===== src/rtl/gf1453_pkg.sv =====
// ---------------------------------------------------------------------------
// gf1453_pkg
//   Shared constants and types for arithmetic modulo q = 1453.
//   Used by the shift-add multiply front end and by the 2^21 fold block.
//
//   Q      : modulus
//   OPW    : operand width, ceil(log2(Q))
//   OUTW   : width of the folded product handed to the Barrett reducer
//   PRODW  : width of the raw product accumulator (2*OPW)
//   FOLD   : 2^21 mod Q, the weight of product bit 21 after folding
//   ITERS  : number of shift-add iterations (one per multiplier bit)
// ---------------------------------------------------------------------------
package gf1453_pkg;

    localparam int Q     = 1453;
    localparam int OPW   = 11;
    localparam int OUTW  = 21;
    localparam int PRODW = 22;

    localparam logic [OUTW-1:0] FOLD  = 21'd473;
    localparam logic [3:0]      ITERS = 4'd11;

    typedef enum logic [1:0] {
        IDLE = 2'd0,
        BUSY = 2'd1,
        DONE = 2'd2
    } state_t;

    // True when an operand is a proper residue, i.e. strictly below Q.
    function automatic logic in_range(input logic [OPW-1:0] v);
        return (v < OPW'(Q));
    endfunction

endpackage


===== src/rtl/fold_2p21_1453.sv =====
// ---------------------------------------------------------------------------
// fold_2p21_1453
//   Combinational 22-bit -> 21-bit fold that keeps the value congruent
//   modulo 1453. Bit 21 (weight 2^21) is replaced by 2^21 mod 1453 = 473.
//   For any product of two residues below 1453 the result stays below 2^21,
//   so the 21-bit sum cannot wrap.
//
//   Ports
//     prod   in   22  raw product
//     folded out  21  congruent folded value
// ---------------------------------------------------------------------------
module fold_2p21_1453
    import gf1453_pkg::*;
(
    input  logic [PRODW-1:0] prod,
    output logic [OUTW-1:0]  folded
);

    logic [OUTW-1:0] low_part;

    assign low_part = prod[OUTW-1:0];

    // Only the single overflow bit needs folding; the add is safe for
    // in-range products (worst case 1452^2 folds to 11625).
    assign folded = prod[PRODW-1] ? (low_part + FOLD) : low_part;

endmodule


===== src/rtl/modmul_front_1453.sv =====
// ---------------------------------------------------------------------------
// modmul_front_1453
//   Sequential shift-add modular-multiply front end for q = 1453.
//   Accepts a pair of residues, builds a*b over 11 shift-add iterations and
//   folds the 22-bit product into a 21-bit value congruent to a*b mod 1453,
//   ready for the downstream combinational Barrett reducer.
//   One product in flight; valid/ready handshakes on both sides.
//
//   Timing: operands accepted at edge T, iterations at edges T+1..T+11,
//   folded result registered at edge T+12 (out_valid high from T+12),
//   held until the output handshake, which returns the block to IDLE.
//
//   Ports
//     clk        in   1   clock, rising edge
//     rst        in   1   asynchronous reset, active-high
//     in_valid   in   1   operand pair valid
//     in_ready   out  1   high only while IDLE
//     in_a       in   11  multiplicand
//     in_b       in   11  multiplier, consumed LSB first
//     out_valid  out  1   out_data valid (DONE state)
//     out_ready  in   1   downstream accepts out_data
//     out_data   out  21  folded product
//     out_err    out  1   operand out of range (only with the macro below)
//
//   Build option
//     MODMUL_RANGE_CHECK_EN : flags in_a >= Q or in_b >= Q at accept; the
//     flagged operation completes with normal timing, out_data = 0 and
//     out_err = 1. Without the macro the out_err port does not exist.
// ---------------------------------------------------------------------------
module modmul_front_1453
    import gf1453_pkg::*;
(
    input  logic            clk,
    input  logic            rst,
    input  logic            in_valid,
    output logic            in_ready,
    input  logic [OPW-1:0]  in_a,
    input  logic [OPW-1:0]  in_b,
    output logic            out_valid,
    input  logic            out_ready,
    output logic [OUTW-1:0] out_data
`ifdef MODMUL_RANGE_CHECK_EN
    ,
    output logic            out_err
`endif
);

    state_t            state;
    state_t            state_next;

    logic [PRODW-1:0]  acc;
    logic [PRODW-1:0]  a_sh;
    logic [OPW-1:0]    b_sh;
    logic [3:0]        cnt;
    logic [OUTW-1:0]   folded;
    logic              last_iter;

`ifdef MODMUL_RANGE_CHECK_EN
    logic              range_err;
`endif

    // The iteration counter reaching ITERS marks the finalize cycle that
    // follows the eleventh shift-add step; no early exit on b_sh == 0.
    assign last_iter = (cnt == ITERS);

    fold_2p21_1453 u_fold (
        .prod   (acc),
        .folded (folded)
    );

    // State register.
    always_ff @(posedge clk or posedge rst) begin
        if (rst) begin
            state <= IDLE;
        end else begin
            state <= state_next;
        end
    end

    // Next-state and handshake outputs; both handshake outputs are pure
    // decodes of the state so they are glitch-free relative to the datapath.
    always_comb begin
        state_next = state;
        in_ready   = 1'b0;
        out_valid  = 1'b0;
        case (state)
            IDLE: begin
                in_ready = 1'b1;
                if (in_valid) begin
                    state_next = BUSY;
                end
            end
            BUSY: begin
                if (last_iter) begin
                    state_next = DONE;
                end
            end
            DONE: begin
                out_valid = 1'b1;
                if (out_ready) begin
                    state_next = IDLE;
                end
            end
            default: begin
                state_next = IDLE;
            end
        endcase
    end

    // Shift-add datapath and output register. Operands are loaded on the
    // accept edge, one multiplier bit is consumed per BUSY edge, and the
    // folded product is captured on the finalize edge. out_data is only
    // written there, so it holds its value through DONE and afterwards.
    always_ff @(posedge clk or posedge rst) begin
        if (rst) begin
            acc      <= '0;
            a_sh     <= '0;
            b_sh     <= '0;
            cnt      <= '0;
            out_data <= '0;
`ifdef MODMUL_RANGE_CHECK_EN
            range_err <= 1'b0;
            out_err   <= 1'b0;
`endif
        end else begin
            case (state)
                IDLE: begin
                    if (in_valid) begin
                        a_sh <= {{(PRODW-OPW){1'b0}}, in_a};
                        b_sh <= in_b;
                        acc  <= '0;
                        cnt  <= '0;
`ifdef MODMUL_RANGE_CHECK_EN
                        range_err <= !(in_range(in_a) && in_range(in_b));
`endif
                    end
                end
                BUSY: begin
                    if (!last_iter) begin
                        if (b_sh[0]) begin
                            acc <= acc + a_sh;
                        end
                        a_sh <= a_sh << 1;
                        b_sh <= b_sh >> 1;
                        cnt  <= cnt + 4'd1;
                    end else begin
`ifdef MODMUL_RANGE_CHECK_EN
                        out_data <= range_err ? '0 : folded;
                        out_err  <= range_err;
`else
                        out_data <= folded;
`endif
                    end
                end
                DONE: begin
`ifdef MODMUL_RANGE_CHECK_EN
                    if (out_ready) begin
                        out_err <= 1'b0;
                    end
`endif
                end
                default: begin
                end
            endcase
        end
    end

endmodule

===== config.mk =====
export PLATFORM = asap7
export DESIGN_NAME = modmul_front_1453
export DESIGN_NICKNAME = d
export VERILOG_FILES = /design/src/rtl/gf1453_pkg.sv /design/src/rtl/fold_2p21_1453.sv /design/src/rtl/modmul_front_1453.sv
export SDC_FILE = /design/constraint.sdc
export NUM_CORES = 1
export LEC_CHECK = 0
export BUFFER_PORTS_ARGS = -buffer_cell BUFx2_ASAP7_75t_R
export CAP_MARGIN = 20
export CORE_UTILIZATION = 50
export CORNER = TC
export DETAILED_ROUTE_END_ITERATION = 8
export PLACE_DENSITY = 0.7
export SYNTH_ARGS = -nofsm -noshare
export SYNTH_HDL_FRONTEND = slang
export SYNTH_SLANG_ARGS = --single-unit
export TNS_END_PERCENT = 30

===== constraint.sdc =====
# times in ps, capacitances in fF
create_clock -name clk -period 450 [get_ports clk]
set_input_delay 67.5 -clock clk [delete_from_list [all_inputs] [get_ports clk]]
set_output_delay 67.5 -clock clk [all_outputs]
set_load 5 [all_outputs]

==> PnR_summary.wiki, run 1 <==
{| class="wikitable"
! Metric !! Value
|-
| Result of the run || finished, final reports clean
|-
| Adder-cell area share of the yosys netlist || 0.0170
|-
| Arr. time, crit path || 447 ps
|-
| Number of instances in the synthesized netlist || 648
|-
| Worst IR drop on VDD || 4.53 mV
|-
| Horizontal extent of the die || 15.4 µm
|-
| Post-synthesis sequential area ratio || 0.348
|-
| I/O Pins || 49
|-
| Clock slew at reported path FFs || 27 ps
|-
| Sequential standard cell area || 31.1 µm²
|-
| H-tree levels || 3
|-
| Internal power || 0.978 mW
|-
| Height of the die || 15.4 µm
|-
| Hold violation total from the final report || 0
|-
| Fraction of registers with async set/reset || 1.00
|-
| Clock Tree Buf Depth || 2
|-
| Pre-CTS worst setup slack || 53.7 ps
|-
| Pwr per Cell Area || 18200 mW/mm²
|-
| Worst setup SP type || flop
|-
| Initial Utilization || 0.506
|-
| Final Critical Period || 401 ps
|-
| Post-CTS sizing || 0
|-
| Dominant combinational cell family by area after synthesis || compound AO/OA/AOI/OAI gates
|-
| TritonCTS clock tree || done
|-
| Switching component of the power || 0.809 mW
|-
| Multi-input gate area || 52.6 µm²
|-
| Transition time at the pin with the least slew margin || 185 ps
|-
| Worst setup path category || flop to flop
|-
| Port Buf Inserts || 48
|-
| Average detailed-routed wire length per instance || 1.98 µm
|-
| Via-to-Cell Ratio || 7.32
|-
| Period utilization || 0.890
|-
| CTS root buf || BUFx4
|-
| Proportion of netlist area held by the largest area contributor || 0.348
|-
| Syn Std Cell Area || 89.3 µm²
|-
| Most numerous cell in the Yosys netlist || DFFASRHQNx1
|-
| Area delta synth->final || 10.1%
|-
| Filler cells || 945
|-
| Total number of vias || 6250
|-
| Std-Cell Core Area || 176 µm²
|-
| Syn Area/Cell || 0.138 µm²
|-
| Clock tree skew after final layout || 5.52 ps
|-
| Switching share of power || 0.453
|-
| Total negative slack || 0 ps
|-
| Inserted Diodes || 0
|-
| Clock share of power || 0.076
|-
| Placed instance count || 838
|-
| Data required time of the worst path || 496 ps
|-
| Final total power || 1.79 mW
|-
| Fraction of the mapped netlist area in compound gates || 0.249
|-
| Share of power burned in combinational logic || 0.642
|-
| Number of nets at the end of the flow || 778
|-
| Max Fclk || 2.50 GHz
|-
| Post-synthesis cell type with the largest combined area || DFFASRHQNx1
|-
| DRC errors left || 0
|-
| Xor/xnor share of the synthesized area || 0.0971
|-
| Worst slew margin || 0.420
|-
| Setup ws final || 49.3 ps
|-
| Number of violations of the max-capacitance limit || 0
|-
| Hold Crit Class || primary input to flop
|-
| Wire length of the first global-routing pass || 2740 µm
|-
| Final max-slew violation count || 0
|-
| Detailed Place HPWL || 1310 µm
|-
| Post-detailed-route count of antenna-violating nets || 0
|-
| Synth unique cells || 37
|-
| Weighted congestion reported at the end of routability-driven placement || 0.568
|-
| Sinks on Clock Net || 82
|-
| Post-CTS setup buffers || 0
|-
| Hold-fix buffers, CTS || 0
|-
| Most frequent cells after synthesis || DFFASRHQNx1 (82), AND2x2 (49), BUFx2 (45), INVx1 (45), AO21x1 (44)
|-
| WL final || 1700 µm
|-
| Post-synthesis simple-gate area fraction || 0.226
|-
| Cell types with the largest area share after synthesis || DFFASRHQNx1 (35%), XNOR2x2 (5.7%), AND2x2 (4.8%), AO21x1 (4.3%), OAI21x1 (4.3%)
|-
| Insertion delay of the later-clocked pin in the worst-skew pair || 67 ps
|-
| Setup-violating endpoint count in the final report || 0
|-
| Number of iterations in the first detailed-routing pass || 4
|-
| Crit end category || flop
|-
| Leakage dissipation || 68.2 nW
|-
| Share of cells above drive strength 1 || 0.369
|-
| Post-synthesis register bit count || 82
|-
| Area enclosed by the die boundary || 236 µm²
|-
| Number of synthesis warnings || 1
|-
| CTS Buf Count || 9
|-
| Pin count of the biggest net entering global routing || 47
|-
| Most instantiated flip-flop cell in the synthesis netlist || DFFASRHQNx1
|-
| Vias in the first global route || 5731
|-
| Worst-path maximum fanout || 7
|-
| Total Routing Usage GR || 0.0904
|-
| Num rows || 49
|-
| Remaining global-route overflow || 0
|-
| Starting DRT DRC Count || 175
|-
| Sequential power share || 0.282
|-
| Final std cells w/o fill || 854
|-
| RSZ-0062 raised after global routing || no
|}
-- state kept, by name, indices dropped and copies added (netlist names) --
register,cells
b_sh,11
state,2
cnt,4
acc,22
out_data,21
a_sh,22
-- layout by cell type (no fill, tap or decap), types with 3 or more instances in the layout --
master        n
OAI22x1       3
OA31x2        5
NOR3x1        3
OA21x2       16
AND3x1       25
TIEHIx1      82
BUFx3         9
OA211x2      31
BUFx4         9
DFFASRHQNx1  82
AO211x2       3
OR3x1        29
XNOR2x2      32
OA222x2       3
AO32x1        3
NAND3x1       4
AO21x1       44
OA22x2        9
AND4x1        9
XOR2x2       21
AOI211x1      4
INVx1        44
AOI21x1      26
AO221x1       3
NOR2x1       22
OR4x1        10
MAJx2        10
OR2x2        22
OR5x1         5
OAI21x1      33
AND2x2       49
BUFx2        48
NAND2x1      42
-- power by group through the flow --
stage / Combinational (mW) / Sequential, mW / Clock [mW]
floorplan: 1.13 / 0.409 / 0
global placement: 1.13 / 0.506 / 0
detailed placement: 1.14 / 0.509 / 0
CTS: 1.15 / 0.502 / 0.138
global route: 1.20 / 0.514 / 0.144
finish: 1.15 / 0.504 / 0.136
-- area by class of cell --
cell class	count	share of cell area
clock inverters	5	0.00460
multi-input cells	473	0.535
inverters	45	0.0202
repair buffers	58	0.0451
flip-flops and latches	82	0.316
clock buffers	11	0.0129
well taps	98	0.0291
tie cells	82	0.0365
-- final timing paths --
kind                       cells past startpoint        to  slack (ps)  startpoint
max                                            9   acc[12]          49      acc[1]
min                                            2  b_sh[10]          21    in_b[10]
max reg2reg                                    9   acc[12]          49      acc[1]
min reg2reg                                    1   b_sh[4]          56     b_sh[4]
max in group asynchronous                      3    cnt[1]         311         rst
min in group asynchronous                      2  a_sh[18]          30         rst
-- cells by family after synthesis --
group / after synthesis
flip-flops: 82
AND/OR/NAND/NOR: 220
other: 1
AO/OA/AOI/OAI: 188
XOR/XNOR: 54
adder cells (fa/ha/maj): 11
buffers and inverters: 92
-- metrics by stage --
| step | hold WS (ps) | util | area [µm²] |
|---|---|---|---|
| after floorplan | 55.1 | - | 92.8 |
| after global placement | 56.7 | 0.547 | 96.6 |
| after detailed placement | 57.4 | 0.547 | 96.6 |
| after CTS | 18.9 | 0.557 | 98.3 |
| after global routing | 16.3 | 0.557 | 98.3 |
| final | 20.8 | 0.557 | 98.3 |
-- worst max-delay path, stage by stage (launching register included) --
cell and delay, ps:
DFFASRHQNx1 84, INVx1 27, FAx1 29, MAJx2 36, MAJx2 35, OA211x2 42, OAI21x1 34, XNOR2x2 44
OA211x2 34, AOI21x1 14
-- routing by layer --
metal / part of all wire / global-route usage / wire (µm)
M2: 0.38 / 0.205 / 646
M3: 0.51 / 0.190 / 869
M4: 0.087 / 0.0266 / 148
M5: 0.018 / 0.0177 / 30
M6: 0 / 0 / 0
M7: 0 / 0 / 0
Note: power is estimated with default switching activity, not from simulation.
==> run 2: changes to the inputs <==
- GPL_TIMING_DRIVEN: default -> 0
- SYNTH_HIERARCHICAL: default -> 1
- SYNTH_MINIMUM_KEEP_SIZE: default -> 0
==> PnR_summary.wiki, run 2 <==
{| class="wikitable"
! Metric !! Value
|-
| Height of the die || 15.5 µm
|-
| Number of iterations in the first detailed-routing pass || 4
|-
| Post-synthesis cell type with the largest combined area || DFFASRHQNx1
|-
| Syn Std Cell Area || 91.5 µm²
|-
| Final Critical Period || 418 ps
|-
| M2 layer wirelength in the final routing || 670 µm
|-
| Maximum single-stage delay on the critical path || 73 ps
|-
| Setup slack, reg-to-reg || 32 ps
|-
| Number of instances in the synthesized netlist || 671
|-
| Proportion of netlist area held by the largest area contributor || 0.340
|-
| Number of violations of the max-capacitance limit || 0
|-
| Inserted Diodes || 0
|-
| Reg2reg path depth || 10
|-
| Clock slew at reported path FFs || 28 ps
|-
| Initial Utilization || 0.514
|-
| CP Cell Sequence || INVx1 > FAx1 > MAJx2 > OA211x2 > OR4x1 > AO21x1 > BUFx6f > OR4x1 > AND5x1 > AOI21x1
|-
| Total number of vias || 6537
|-
| Average detailed-routed wire length per instance || 1.88 µm
|-
| Via-to-Cell Ratio || 7.14
|-
| Pre-CTS worst setup slack || 33.7 ps
|-
| Arr. time, crit path || 465 ps
|-
| Weighted congestion reported at the end of routability-driven placement || 0.610
|-
| Num rows || 49
|-
| Hold Crit Class || primary input to flop
|-
| Cell types with the largest area share after synthesis || DFFASRHQNx1 (34%), NAND2x1 (7.1%), XOR2x2 (6.0%), OA21x2 (5.2%), AOI21x1 (4.0%)
|-
| Commonest non-fill, non-tap cells in the layout || BUFx2 (88), DFFASRHQNx1 (82), TIEHIx1 (82)
|-
| Share of cells above drive strength 1 || 0.373
|-
| Number of nets at the end of the flow || 839
|-
| End point of the most critical hold path || state[1]
|-
| Number of synthesis warnings || 33
|-
| Area enclosed by the die boundary || 241 µm²
|-
| Leading cell type in the layout, fill and taps excluded || BUFx2
|-
| Wire length on M3 || 902 µm
|-
| Area delta synth->final || 13.4%
|-
| I/O Pins || 49
|-
| Final core area utilization || 0.583
|-
| Wire length of the first global-routing pass || 2840 µm
|-
| CTS root buf || BUFx4
|-
| Largest registers || a_sh x22, acc x22, out_data x21
|-
| Post-CTS setup buffers || 0
|-
| WL final || 1720 µm
|-
| H-tree levels || 3
|-
| Sequential standard cell area || 31.1 µm²
|-
| Post-CTS sizing || 0
|-
| Worst-path maximum fanout || 6
|-
| Syn Area/Cell || 0.136 µm²
|-
| Total Routing Usage GR || 0.0887
|-
| Data required time of the worst path || 497 ps
|-
| Post-detailed-route count of antenna-violating nets || 0
|-
| Fraction of registers with async set/reset || 1.00
|-
| Std-Cell Core Area || 178 µm²
|-
| Post-synthesis register bit count || 82
|-
| DRC errors left || 0
|-
| Most numerous cell in the Yosys netlist || DFFASRHQNx1
|-
| Period utilization || 0.930
|-
| Result of the run || finished, final reports clean
|-
| Routed length on M4 || 118 µm
|-
| Synth unique cells || 44
|-
| Setup ws final || 31.7 ps
|-
| Worst setup SP type || flop
|-
| Most instantiated flip-flop cell in the synthesis netlist || DFFASRHQNx1
|-
| Port Buf Inserts || 48
|-
| Max Fclk || 2.39 GHz
|-
| Most common cell type on the critical path || OR4x1
|-
| Total negative slack || 0 ps
|-
| Sinks on Clock Net || 82
|-
| Worst slew margin || 0.577
|-
| Filler cells || 961
|-
| Pin count of the biggest net entering global routing || 44
|-
| Detailed Place HPWL || 1380 µm
|-
| Setup-violating endpoint count in the final report || 0
|-
| Hold-fix buffers, CTS || 0
|-
| Vias in the first global route || 6039
|-
| Final std cells w/o fill || 915
|-
| Post-synthesis sequential area ratio || 0.340
|-
| Transition time at the pin with the least slew margin || 135 ps
|-
| Insertion delay of the later-clocked pin in the worst-skew pair || 66 ps
|-
| Clock Tree Buf Depth || 2
|-
| Worst hold path startpoint || out_ready
|-
| Worst setup path category || flop to flop
|-
| Horizontal extent of the die || 15.5 µm
|-
| Critical R2R Capture || acc[14]
|-
| Placed instance count || 899
|-
| CTS Buf Count || 9
|-
| RSZ-0062 raised after global routing || no
|-
| TritonCTS clock tree || done
|-
| Clock tree skew after final layout || 4.90 ps
|-
| Starting DRT DRC Count || 127
|-
| Remaining global-route overflow || 0
|-
| Worst reg2reg startpoint || acc[1]
|-
| Hold violation total from the final report || 0
|-
| Hold Path Stages || 3
|-
| Most frequent cells after synthesis || DFFASRHQNx1 (82), NAND2x1 (74), INVx1 (65)
|-
| Cell with the largest stage delay on the worst path || DFFASRHQNx1
|-
| Multi-input gate area || 53.0 µm²
|-
| Final max-slew violation count || 0
|-
| Crit end category || flop
|}
run 2: final cells by class:
class / count / area share
tap: 98 / 0.0276
clock inverter: 4 / 0.00365
sequential: 82 / 0.300
inverter: 65 / 0.0277
clock buffer: 12 / 0.0145
tie: 82 / 0.0346
buffer: 53 / 0.0439
timing repair buffer: 49 / 0.0380
multi-input combinational: 470 / 0.511
run 2: how the worst max path moves through the flow:
stage | depth (start not counted) | to | start | slack [ps]
2_1_floorplan | 10 | acc[14] | a_sh[0] | 61
3_3_place_gp | 10 | acc[14] | a_sh[0] | 35
3_5_place_dp | 10 | acc[14] | a_sh[0] | 34
4_1_cts | 10 | acc[14] | acc[1] | 36
5_1_grt | 10 | acc[14] | acc[1] | 24
6_report | 10 | acc[14] | acc[1] | 32
run 2: critical path, delay by kind of cell (launching register included):
kind / cells / cell delay, ps
adders and majority gates: 2 / 73
DFF: 1 / 73
and+or+nand+nor: 3 / 111
AOI/OAI and AO/OA: 3 / 81
buffers and inverters: 2 / 59
run 2: metal layers:
layer  global-route usage  share of wire
M7                      0              0
M6                      0              0
M5                 0.0216          0.017
M4                 0.0192          0.068
M3                  0.189           0.52
M2                  0.200           0.39
run 2: cell families after synthesis:
family | count (synthesis) | share of synthesized area
adders and majority gates | 8 | 0.0124
buffers and inverters | 118 | 0.0808
AOI/OAI and AO/OA | 201 | 0.262
xor gates and xnor gates | 53 | 0.0934
and+or+nand+nor | 208 | 0.211
DFF | 82 | 0.340
other | 1 | 0.000478
run 2: stage by stage:
stage / cell area (µm²) / hold slack [ps]
finish: 104 / 20.0
global route: 104 / 14.9
CTS: 104 / 18.0
detailed placement: 102 / 57.1
global placement: 101 / 56.7
floorplan: 95.0 / 55.1
Power of run 2 is left out: the tool's default activity adds up to more than one toggle a clock period on the data nets, which glitch-free logic cannot reach.
